[src/rtl/pulse_seq_bank.sv]
// -----------------------------------------------------------------------------
// pulse_seq_bank
//   Bank of CHANNELS independent pulse sequencers sharing one run gate.
//   Each channel is programmed over a byte-wide command bus and, while the
//   gate is open, runs:
//     DELAY -> ACTIVE -> INACTIVE -> ACTIVE ...   (continuous mode)
//     DELAY -> ACTIVE -> DONE                     (one-shot mode)
//   When stopped or disabled, a channel's output rests at its idle level.
//
// Parameters
//   CHANNELS  number of sequencer channels (1..64)
//   COUNT_W   period counter width, multiple of 8 (8..64)
//
// Ports
//   clk      design clock
//   reset_n  asynchronous active-low reset
//   operate  run gate; its rising edge starts all enabled channels
//   cmd_rdy  command byte valid; a byte is consumed on every edge it is high
//   cmd      command byte (header, then little-endian payload)
//   cmd_ack  byte consumed this cycle (always ready, so equals cmd_rdy)
//   out      registered sequencer outputs, one per channel
//   running  channel is in DELAY, ACTIVE or INACTIVE
// -----------------------------------------------------------------------------
module pulse_seq_bank #(
   parameter int CHANNELS = 4,
   parameter int COUNT_W  = 32
) (
   input  logic                clk,
   input  logic                reset_n,
   input  logic                operate,
   input  logic                cmd_rdy,
   input  logic [7:0]          cmd,
   output logic                cmd_ack,
   output logic [CHANNELS-1:0] out,
   output logic [CHANNELS-1:0] running
);

   localparam int NBYTES = COUNT_W / 8;

   typedef enum logic [1:0] {
      REG_CTRL  = 2'd0,
      REG_DELAY = 2'd1,
      REG_HIGH  = 2'd2,
      REG_LOW   = 2'd3
   } reg_sel_e;

   typedef enum logic {
      P_HEADER,
      P_PAYLOAD
   } parse_e;

   typedef enum logic [2:0] {
      S_IDLE,
      S_DELAY,
      S_ACTIVE,
      S_INACTIVE,
      S_DONE
   } seq_e;

   // ---------------------------------------------------------------------------
   // Command parser and per-channel configuration registers
   // ---------------------------------------------------------------------------
   parse_e               parse_q;
   reg_sel_e             sel_q;
   logic [5:0]           chan_q;
   logic [3:0]           byte_q;
   logic [COUNT_W-1:0]   stage_q;
   logic [COUNT_W-1:0]   stage_next;
   logic                 last_byte;

   logic [CHANNELS-1:0]  en_q;
   logic [CHANNELS-1:0]  idle_q;
   logic [CHANNELS-1:0]  one_q;
   logic [COUNT_W-1:0]   delay_q [CHANNELS];
   logic [COUNT_W-1:0]   high_q  [CHANNELS];
   logic [COUNT_W-1:0]   low_q   [CHANNELS];

   logic                 operate_q;
   logic                 t0;

   assign cmd_ack = cmd_rdy;
   assign t0      = operate & ~operate_q;

   // Staging value including the byte on the bus, so the final byte commits
   // in the same edge that accepts it.
   always_comb begin
      // NOTE: every always_comb output gets a default first so no path leaves it
      // unassigned, which would otherwise infer a latch.
      stage_next                = stage_q;
      stage_next[8*byte_q +: 8] = cmd;
      last_byte                 = (sel_q == REG_CTRL) || (byte_q == 4'(NBYTES - 1));
   end

   always_ff @(posedge clk or negedge reset_n) begin
      if (!reset_n) begin
         parse_q   <= P_HEADER;
         sel_q     <= REG_CTRL;
         chan_q    <= '0;
         byte_q    <= '0;
         stage_q   <= '0;
         operate_q <= 1'b0;
         en_q      <= '0;
         idle_q    <= '0;
         one_q     <= '0;
         // NOTE: the configuration arrays are flops, not RAM, and must read as
         // zero after reset, so every entry is cleared here.
         for (int i = 0; i < CHANNELS; i++) begin
            delay_q[i] <= '0;
            high_q[i]  <= '0;
            low_q[i]   <= '0;
         end
      end else begin
         // NOTE: sequential state uses non-blocking assignments so every flop
         // samples pre-edge values; this is what makes a phase load on the
         // commit edge see the old register contents.
         operate_q <= operate;
         if (cmd_rdy) begin
            if (parse_q == P_HEADER) begin
               sel_q   <= reg_sel_e'(cmd[7:6]);
               chan_q  <= cmd[5:0];
               byte_q  <= '0;
               parse_q <= P_PAYLOAD;
            end else if (!last_byte) begin
               stage_q <= stage_next;
               byte_q  <= byte_q + 4'd1;
            end else begin
               parse_q <= P_HEADER;
               // Out-of-range channels match no index and are silently dropped.
               for (int i = 0; i < CHANNELS; i++) begin
                  if (chan_q == 6'(i)) begin
                     unique case (sel_q)
                        REG_CTRL: begin
                           en_q[i]   <= cmd[0];
                           idle_q[i] <= cmd[1];
                           one_q[i]  <= cmd[2];
                        end
                        REG_DELAY: delay_q[i] <= stage_next;
                        REG_HIGH:  high_q[i]  <= stage_next;
                        REG_LOW:   low_q[i]   <= stage_next;
                        default:   ;
                     endcase
                  end
               end
            end
         end
      end
   end

   // ---------------------------------------------------------------------------
   // Per-channel sequencers
   // ---------------------------------------------------------------------------
   for (genvar g = 0; g < CHANNELS; g++) begin : g_ch
      seq_e               state_q;
      logic [COUNT_W-1:0] cnt_q;
      logic               out_q;
      logic [COUNT_W-1:0] high_load;
      logic [COUNT_W-1:0] low_load;

      // A zero period behaves as one cycle: load max(P,1)-1.
      assign high_load = (high_q[g] == '0) ? '0 : high_q[g] - COUNT_W'(1);
      assign low_load  = (low_q[g]  == '0) ? '0 : low_q[g]  - COUNT_W'(1);

      always_ff @(posedge clk or negedge reset_n) begin
         if (!reset_n) begin
            state_q <= S_IDLE;
            cnt_q   <= '0;
            out_q   <= 1'b0;
         end else if (!operate) begin
            state_q <= S_IDLE;
            out_q   <= idle_q[g];
         end else begin
            unique case (state_q)
               S_IDLE: begin
                  out_q <= idle_q[g];
                  if (t0 && en_q[g]) begin
                     state_q <= S_DELAY;
                     cnt_q   <= delay_q[g];
                  end
               end
               S_DELAY: begin
                  if (!en_q[g]) begin
                     state_q <= S_IDLE;
                     out_q   <= idle_q[g];
                  end else if (cnt_q == '0) begin
                     state_q <= S_ACTIVE;
                     out_q   <= ~idle_q[g];
                     cnt_q   <= high_load;
                  end else begin
                     cnt_q <= cnt_q - COUNT_W'(1);
                  end
               end
               S_ACTIVE: begin
                  if (!en_q[g]) begin
                     state_q <= S_IDLE;
                     out_q   <= idle_q[g];
                  end else if (cnt_q == '0) begin
                     state_q <= one_q[g] ? S_DONE : S_INACTIVE;
                     out_q   <= idle_q[g];
                     cnt_q   <= low_load;
                  end else begin
                     cnt_q <= cnt_q - COUNT_W'(1);
                  end
               end
               S_INACTIVE: begin
                  if (!en_q[g]) begin
                     state_q <= S_IDLE;
                     out_q   <= idle_q[g];
                  end else if (cnt_q == '0) begin
                     state_q <= S_ACTIVE;
                     out_q   <= ~idle_q[g];
                     cnt_q   <= high_load;
                  end else begin
                     cnt_q <= cnt_q - COUNT_W'(1);
                  end
               end
               S_DONE: begin
                  out_q <= idle_q[g];
               end
               default: begin
                  state_q <= S_IDLE;
                  out_q   <= idle_q[g];
               end
            endcase
         end
      end

      assign out[g]     = out_q;
      assign running[g] = (state_q == S_DELAY) || (state_q == S_ACTIVE) ||
                          (state_q == S_INACTIVE);
   end

endmodule

[config.mk]
export PLATFORM = asap7
export DESIGN_NAME = pulse_seq_bank
export DESIGN_NICKNAME = d
export VERILOG_FILES = /design/src/rtl/pulse_seq_bank.sv
export SDC_FILE = /design/constraint.sdc
export NUM_CORES = 2
export LEC_CHECK = 0
export BUFFER_PORTS_ARGS = -buffer_cell BUFx2_ASAP7_75t_R
export CORE_MARGIN = 1.5
export CORE_UTILIZATION = 45
export CORNER = TC
export CTS_CLUSTER_DIAMETER = 30
export CTS_CLUSTER_SIZE = 28
export DETAILED_ROUTE_END_ITERATION = 8
export SLEW_MARGIN = 20
export SYNTH_ARGS = -nofsm -noshare
export SYNTH_HDL_FRONTEND = slang
export SYNTH_SLANG_ARGS = --single-unit
[constraint.sdc]
# times in ps, capacitances in fF
create_clock -name clk -period 320 [get_ports clk]
set_input_delay 48 -clock clk [delete_from_list [all_inputs] [get_ports clk]]
set_output_delay 48 -clock clk [all_outputs]
set_load 0.5 [all_outputs]
Yosys cells after proc, flatten, opt, wreduce, memory -nomap -nowiden --
Cells that the tools add are included.
Operators by class: shift operators 2, reductions and logical operators 70, bitwise gates (word level) 8, add/sub/neg operators 14, mux-type cells 93, equality and inequality tests 52
Operators with widths (count):
- 32-bit 2-to-1 mux | 28
- 32-bit logical NOT | 12
- 32-bit case mux with 3 select lines | 4
- 32-bit by 1-bit subtractor with 32-bit output (second input constant) | 12
- 5-bit AND reduction | 20
- 3-bit 2-to-1 mux | 28
- 3-bit case mux with 4 select lines | 4
- 7-bit negation with 34-bit output | 1
- 8-bit by 34-bit variable shift with 32-bit output (first input constant) | 1
- 8-bit by 34-bit indexed part select with 32-bit output | 1
- 32-bit bitwise mux | 1
- 2-bit inequality test (second input constant) | 13
- 3-bit by 2-bit == test with 1-bit output (second input constant) | 8
- 1-bit 2-to-1 mux | 22
- 4-bit by 3-bit inequality test with 1-bit output (second input constant) | 4
- 4-bit inequality test (second input constant) | 4
- 4-bit AND reduction | 4
- 3-bit by 1-bit == test with 1-bit output (second input constant) | 4
- 3-bit == test (second input constant) | 4
- 6-bit by 2-bit == test with 1-bit output (second input constant) | 2
- 3-bit logical NOT | 4
- 3-bit inequality test (second input constant) | 4
- 2-bit AND reduction | 6
- 3-bit nonzero test | 4
- other kinds (16) | 44
Storage, ports and cells: register bits after elaboration 586, input bits 12

Logic depth before layout (Yosys ltp) --
depth after elaboration 6, gate-level depth with buffers 11, depth with buffers taken out 7

Least setup slack after synthesis --
Ideal clock, no wire load.
path kind register -> register, from register byte_q[0], to register low_q[87] (netlist bit), slack -53.6 ps, cell stages (with the launch flop) 12, data arrival time 354.8 ps, setup time 18.8 ps, period minus slack after synthesis 373.6 ps, path through DFFASRHQNx1 INVx2 AND4x1 BUFx3 AO21x1 NAND2x1 BUFx3 OR4x1 BUFx4f BUFx6f NAND2x1 OA21x2
On the way: longest elaborated chain between the ends 3
RTL lines:
- start, declared | line 66 | logic [3:0] byte_q;
- start signal, assigned | line 125 | byte_q <= byte_q + 4'd1;
- 7-bit negation with 34-bit output / 4-bit by 2-bit == test with 1-bit output (equally long branches) | line 90, 91
- 8-bit by 34-bit indexed part select with 32-bit output, or another cell as far along | line 90 | stage_next[8*byte_q +: 8] = cmd;
- 32-bit bitwise mux / 5-bit AND reduction (equally long branches)
- end signal, assigned by index | line 139 | REG_LOW: low_q[i] <= stage_next;
- end, declared | line 76 | logic [COUNT_W-1:0] low_q [CHANNELS];
Several ways; a longest one is shown, not always the timed one. A chain may end at the register's enable or synchronous reset.

Worst setup path in the final report --
from register g_ch[0].cnt_q[27], to register g_ch[0].cnt_q[7]
On the way: longest elaborated chain between the ends 4
RTL lines:
- start, declared | line 154 | logic [COUNT_W-1:0] cnt_q;
- start signal, assigned | line 177 | cnt_q <= delay_q[g];
- start signal, assigned | line 187 | cnt_q <= high_load;
- start signal, assigned | line 189 | cnt_q <= cnt_q - COUNT_W'(1);
- 32-bit logical NOT * | line 184, 196, 208
- 32-bit 2-to-1 mux (on tied branches) | line 196, 184, 208
- 32-bit 2-to-1 mux (on tied branches) | line 193, 205
- 32-bit case mux with 3 select lines * | line 172 | unique case (state_q)
Mark *: on every way between the ends. The rest lies on a longest branch, timed or not. The select of a mux whose other input is x is not followed.

==> run summary <==
====================================================================================================
Post-route ant nets ...................................................................            0
Worst setup path startpoint ........................................................... g_ch[0].cnt_q[27]
Number of placement rows ..............................................................          130
Total M4 wirelength after detailed routing ............................................      1624 µm
Fill cell total of the finished layout ................................................        6,538
Detailed-routing wirelength on M2 .....................................................      6277 µm
Worst skew pair latency ...............................................................       105 ps
Final non-filler cell area ............................................................    721.5 µm²
Length in cells of the worst reg-to-reg path ..........................................            9
Critical path type .................................................................... flop to flop
Cell area after technology mapping ....................................................    562.4 µm²
Number of synthesized register bits ...................................................          586
Shortest clock period the worst path allows after layout ..............................     353.0 ps
Largest stage delay on the critical path ..............................................        64 ps
Slowest library cell on the worst path ................................................ OR5x2_ASAP7_75t_R
DR vias/cell ..........................................................................        8.124
Most frequently used flop master after synthesis ...................................... DFFASRHQNx1_ASAP7_75t_R
Post-Layout Cell Count ................................................................        5,623
Worst reg2reg startpoint .............................................................. g_ch[0].cnt_q[27]
Final setup skew ......................................................................     12.64 ps
Critical Path Sink .................................................................... g_ch[0].cnt_q[7]
Total placed instance area ............................................................    681.5 µm²
Detailed-router iteration count before antenna repair .................................            6
# H-tree levels .......................................................................            1
Global-route wire length before repair ................................................    23,460 µm
Tightest Pin Transition ...............................................................     207.8 ps
Cell-by-cell trace of the critical path ............................................... AND5x2 > NAND3x1 > OR5x2 > BUFx3 > NOR2x2 > BUFx6f > AO21x1 > AO222x2 > OA21x2
IO Pins ...............................................................................           21
Worst relative slew slack .............................................................       0.3507
Most common library cell in the layout ignoring fill and taps ......................... BUFx3_ASAP7_75t_R
Overall fraction of global-route tracks in use ........................................       0.1269
Final number of setup-violating endpoints .............................................          450
Routed length on M3 ...................................................................      8251 µm
FFs w/ async S/R, synth ...............................................................        1.000
Share of post-route cells with drive strength above 1 .................................       0.5050
Clock-pin slew reported for the worst setup and hold paths after clock tree synthesis .        23 ps
Number of sinks on the clock net ......................................................          586
HPWL Detailed .........................................................................    12,060 µm
Port-buffer cells .....................................................................           20
Placed cell count .....................................................................        5,426
Class of the most critical hold timing path ........................................... input port to flop
Number of global-route vias before repair .............................................       38.09k
Routed wire per std cell ..............................................................     2.902 µm
Floorplan die area ....................................................................     1471 µm²
DRC violation total after the first TritonRoute iteration .............................        1,085
Number of DRC violations after detailed routing .......................................            0
Overall via count from detail_route ...................................................       45.68k
Routability Congestion ................................................................       0.6149
Starting utilization of the core area .................................................       0.4537
Violations in the final reports ....................................................... negative setup slack
Final layout net count ................................................................        5,309
Critical Path Sink Type ...............................................................         flop
Num CTS Buffers .......................................................................           24
Syn. warnings .........................................................................            1
Leakage power .........................................................................    0.7691 µW
Largest net degree at the start of global routing .....................................          113
Number of hold violations in the final report .........................................            0
Total length of routed wires ..........................................................    16,320 µm
Flop-to-flop setup slack ..............................................................       -33 ps
Status ................................................................................ finished with violations
Cell chosen for the clock root ........................................................ BUFx8_ASAP7_75t_R
Die outline width .....................................................................     38.35 µm
Number of distinct library cells after synthesis ......................................           44
End of the worst register-to-register path ............................................ g_ch[0].cnt_q[7]
Syn Area/Cell .........................................................................   0.1445 µm²
Startpoint type of the worst setup path ...............................................         flop
Worst-path maximum fanout .............................................................            7
Sequential share of the synthesized area ..............................................       0.3950
Total core area .......................................................................     1240 µm²
CTS tree ..............................................................................        built
Multi-input logic area ................................................................    337.6 µm²
Commonest cells after routing, fill and taps aside .................................... BUFx3_ASAP7_75t_R, OA21x2_ASAP7_75t_R, DFFASRHQNx1_ASAP7_75t_R, TIEHIx1_ASAP7_75t_R, NAND2x2_ASAP7_75t_R
Area occupied by registers ............................................................    222.1 µm²
Final period utilization ..............................................................        1.103
Data required time at the worst endpoint ..............................................       403 ps
Die H .................................................................................     38.35 µm
Final WS setup ........................................................................    -32.96 ps
Total count of max-transition violations in the final report ..........................            0
RSZ-0062 raised after global routing ..................................................          yes
Max-cap viol count ....................................................................            0
Remaining global-route overflow .......................................................            0
Max Fclk ..............................................................................    2.833 GHz
Worst VDD drop ........................................................................   0.006719 V
Final core utilization ................................................................       0.5821
Worst endpoint data arrival time ......................................................       436 ps
Antenna Cells .........................................................................            0
Area Overhead vs Synth ................................................................       28.30%
Synthesized netlist cell count ........................................................        3,891
Power density normalized to cell area ................................................. 11,580 nW/µm²
Largest buffer count on any clock path ................................................            3
====================================================================================================
## timing repair
| item | CTS | global route |
|---|---|---|
| cloned | 23 | 18 |
| setup buffers | 66 | 46 |
| hold endpoints to repair | 220 | 1 |
| endpoints found under the setup margin | 506 | 517 |
| hold buffers | 20 | 1 |
| resized for setup | 174 | 108 |
| pin swaps | 130 | 97 |
## flip-flops by register name (all words and copies together) (netlist names)
name	count
idle_q	4
g_ch.cnt_q	128
g_ch.state_q	12
byte_q	4
parse_q	1
one_q	4
g_ch.out_q	4
sel_q	2
chan_q	6
operate_q	1
stage_q	32
delay_q	128
en_q	4
low_q	128
high_q	128
## synthesized netlist by cell type (30+ instances only)
| cell | number | share of area |
|---|---|---|
| NOR2x1_ASAP7_75t_R | 114 | 0.018 |
| NAND2x1_ASAP7_75t_R | 528 | 0.082 |
| AND2x2_ASAP7_75t_R | 160 | 0.025 |
| OR3x1_ASAP7_75t_R | 38 | 0.0059 |
| DFFASRHQNx1_ASAP7_75t_R | 586 | 0.40 |
| AO221x1_ASAP7_75t_R | 34 | 0.0088 |
| OA21x2_ASAP7_75t_R | 614 | 0.11 |
| XOR2x2_ASAP7_75t_R | 89 | 0.025 |
| AO21x1_ASAP7_75t_R | 177 | 0.028 |
| OAI21x1_ASAP7_75t_R | 71 | 0.015 |
| AOI21x1_ASAP7_75t_R | 93 | 0.019 |
| AND5x1_ASAP7_75t_R | 81 | 0.017 |
| OR2x2_ASAP7_75t_R | 30 | 0.0047 |
| XNOR2x2_ASAP7_75t_R | 174 | 0.050 |
| INVx1_ASAP7_75t_R | 111 | 0.0086 |
| BUFx2_ASAP7_75t_R | 204 | 0.026 |
| AOI22x1_ASAP7_75t_R | 58 | 0.015 |
| AND4x1_ASAP7_75t_R | 206 | 0.037 |
| BUFx3_ASAP7_75t_R | 66 | 0.010 |
| AND3x1_ASAP7_75t_R | 216 | 0.034 |
## how the worst min path moves through the flow
| stage | startpoint | endpoint | slack (ps) | cells past startpoint |
|---|---|---|---|---|
| floorplan | reset_n | byte_q[0] | 27 | 0 |
| finish | cmd[1] | idle_q[1] | 7 | 3 |
| global route | cmd[1] | idle_q[1] | 1 | 3 |
| detailed placement | stage_q[24] | stage_q[24] | 55 | 1 |
| global placement | stage_q[25] | stage_q[25] | 55 | 1 |
| CTS | cmd[2] | one_q[2] | 0.3 | 3 |
## layer usage
layer,global-route usage,share of wire
M6,0,0
M7,0,0
M2,0.3216,0.38
M5,0.009342,0.010
M4,0.01803,0.10
M3,0.2668,0.51
## report_power, final
part / switching (µW) / total (µW) / internal, µW
sequential: 213 / 2580 / 2370
combinational: 2420 / 4530 / 2110
clock: 717 / 1230 / 518
## cell families (layout without fill, tap and decap cells)
family | count (synthesis) | in the layout | share of synthesized area
xor gates and xnor gates | 263 | 263 | 0.07501
AOI/OAI and AO/OA | 1207 | 1207 | 0.2385
DFF | 586 | 586 | 0.3950
other | 1 | 586 | 0.00007778
buffers and inverters | 403 | 1221 | 0.05064
and+or+nand+nor | 1431 | 1434 | 0.2408
## critical path: cells and delay by family, from the launching register on
kind | cells | cell delay, ps
simple gates | 4 | 145
compound gates | 3 | 66
flops | 1 | 64
buf+inv | 2 | 54
## layout make-up
| type | instances | share of cell area |
|---|---|---|
| Sequential cell | 586 | 0.3079 |
| Multi-Input combinational cell | 2904 | 0.4679 |
| Timing Repair Buffer | 1083 | 0.1579 |
| Tap cell | 326 | 0.01318 |
| Clock buffer | 26 | 0.01075 |
| Tie cell | 586 | 0.03553 |
| Inverter | 112 | 0.006850 |
## metrics by stage
step | hold WS, ps | setup TNS (ps) | setup WS [ps] | power [µW]
2_1_floorplan | 26.84 | -13263 | -35.79 | 5719
3_3_place_gp | 54.79 | -3262 | -29.96 | 7008
3_5_place_dp | 55.01 | -3760 | -30.84 | 7019
4_1_cts | 0.2861 | -4202 | -28.35 | 8288
5_1_grt | 1.408 | -10411 | -37.58 | 8595
6_report | 6.738 | -6850 | -32.96 | 8353
Note: power is estimated with default switching activity, not from simulation.
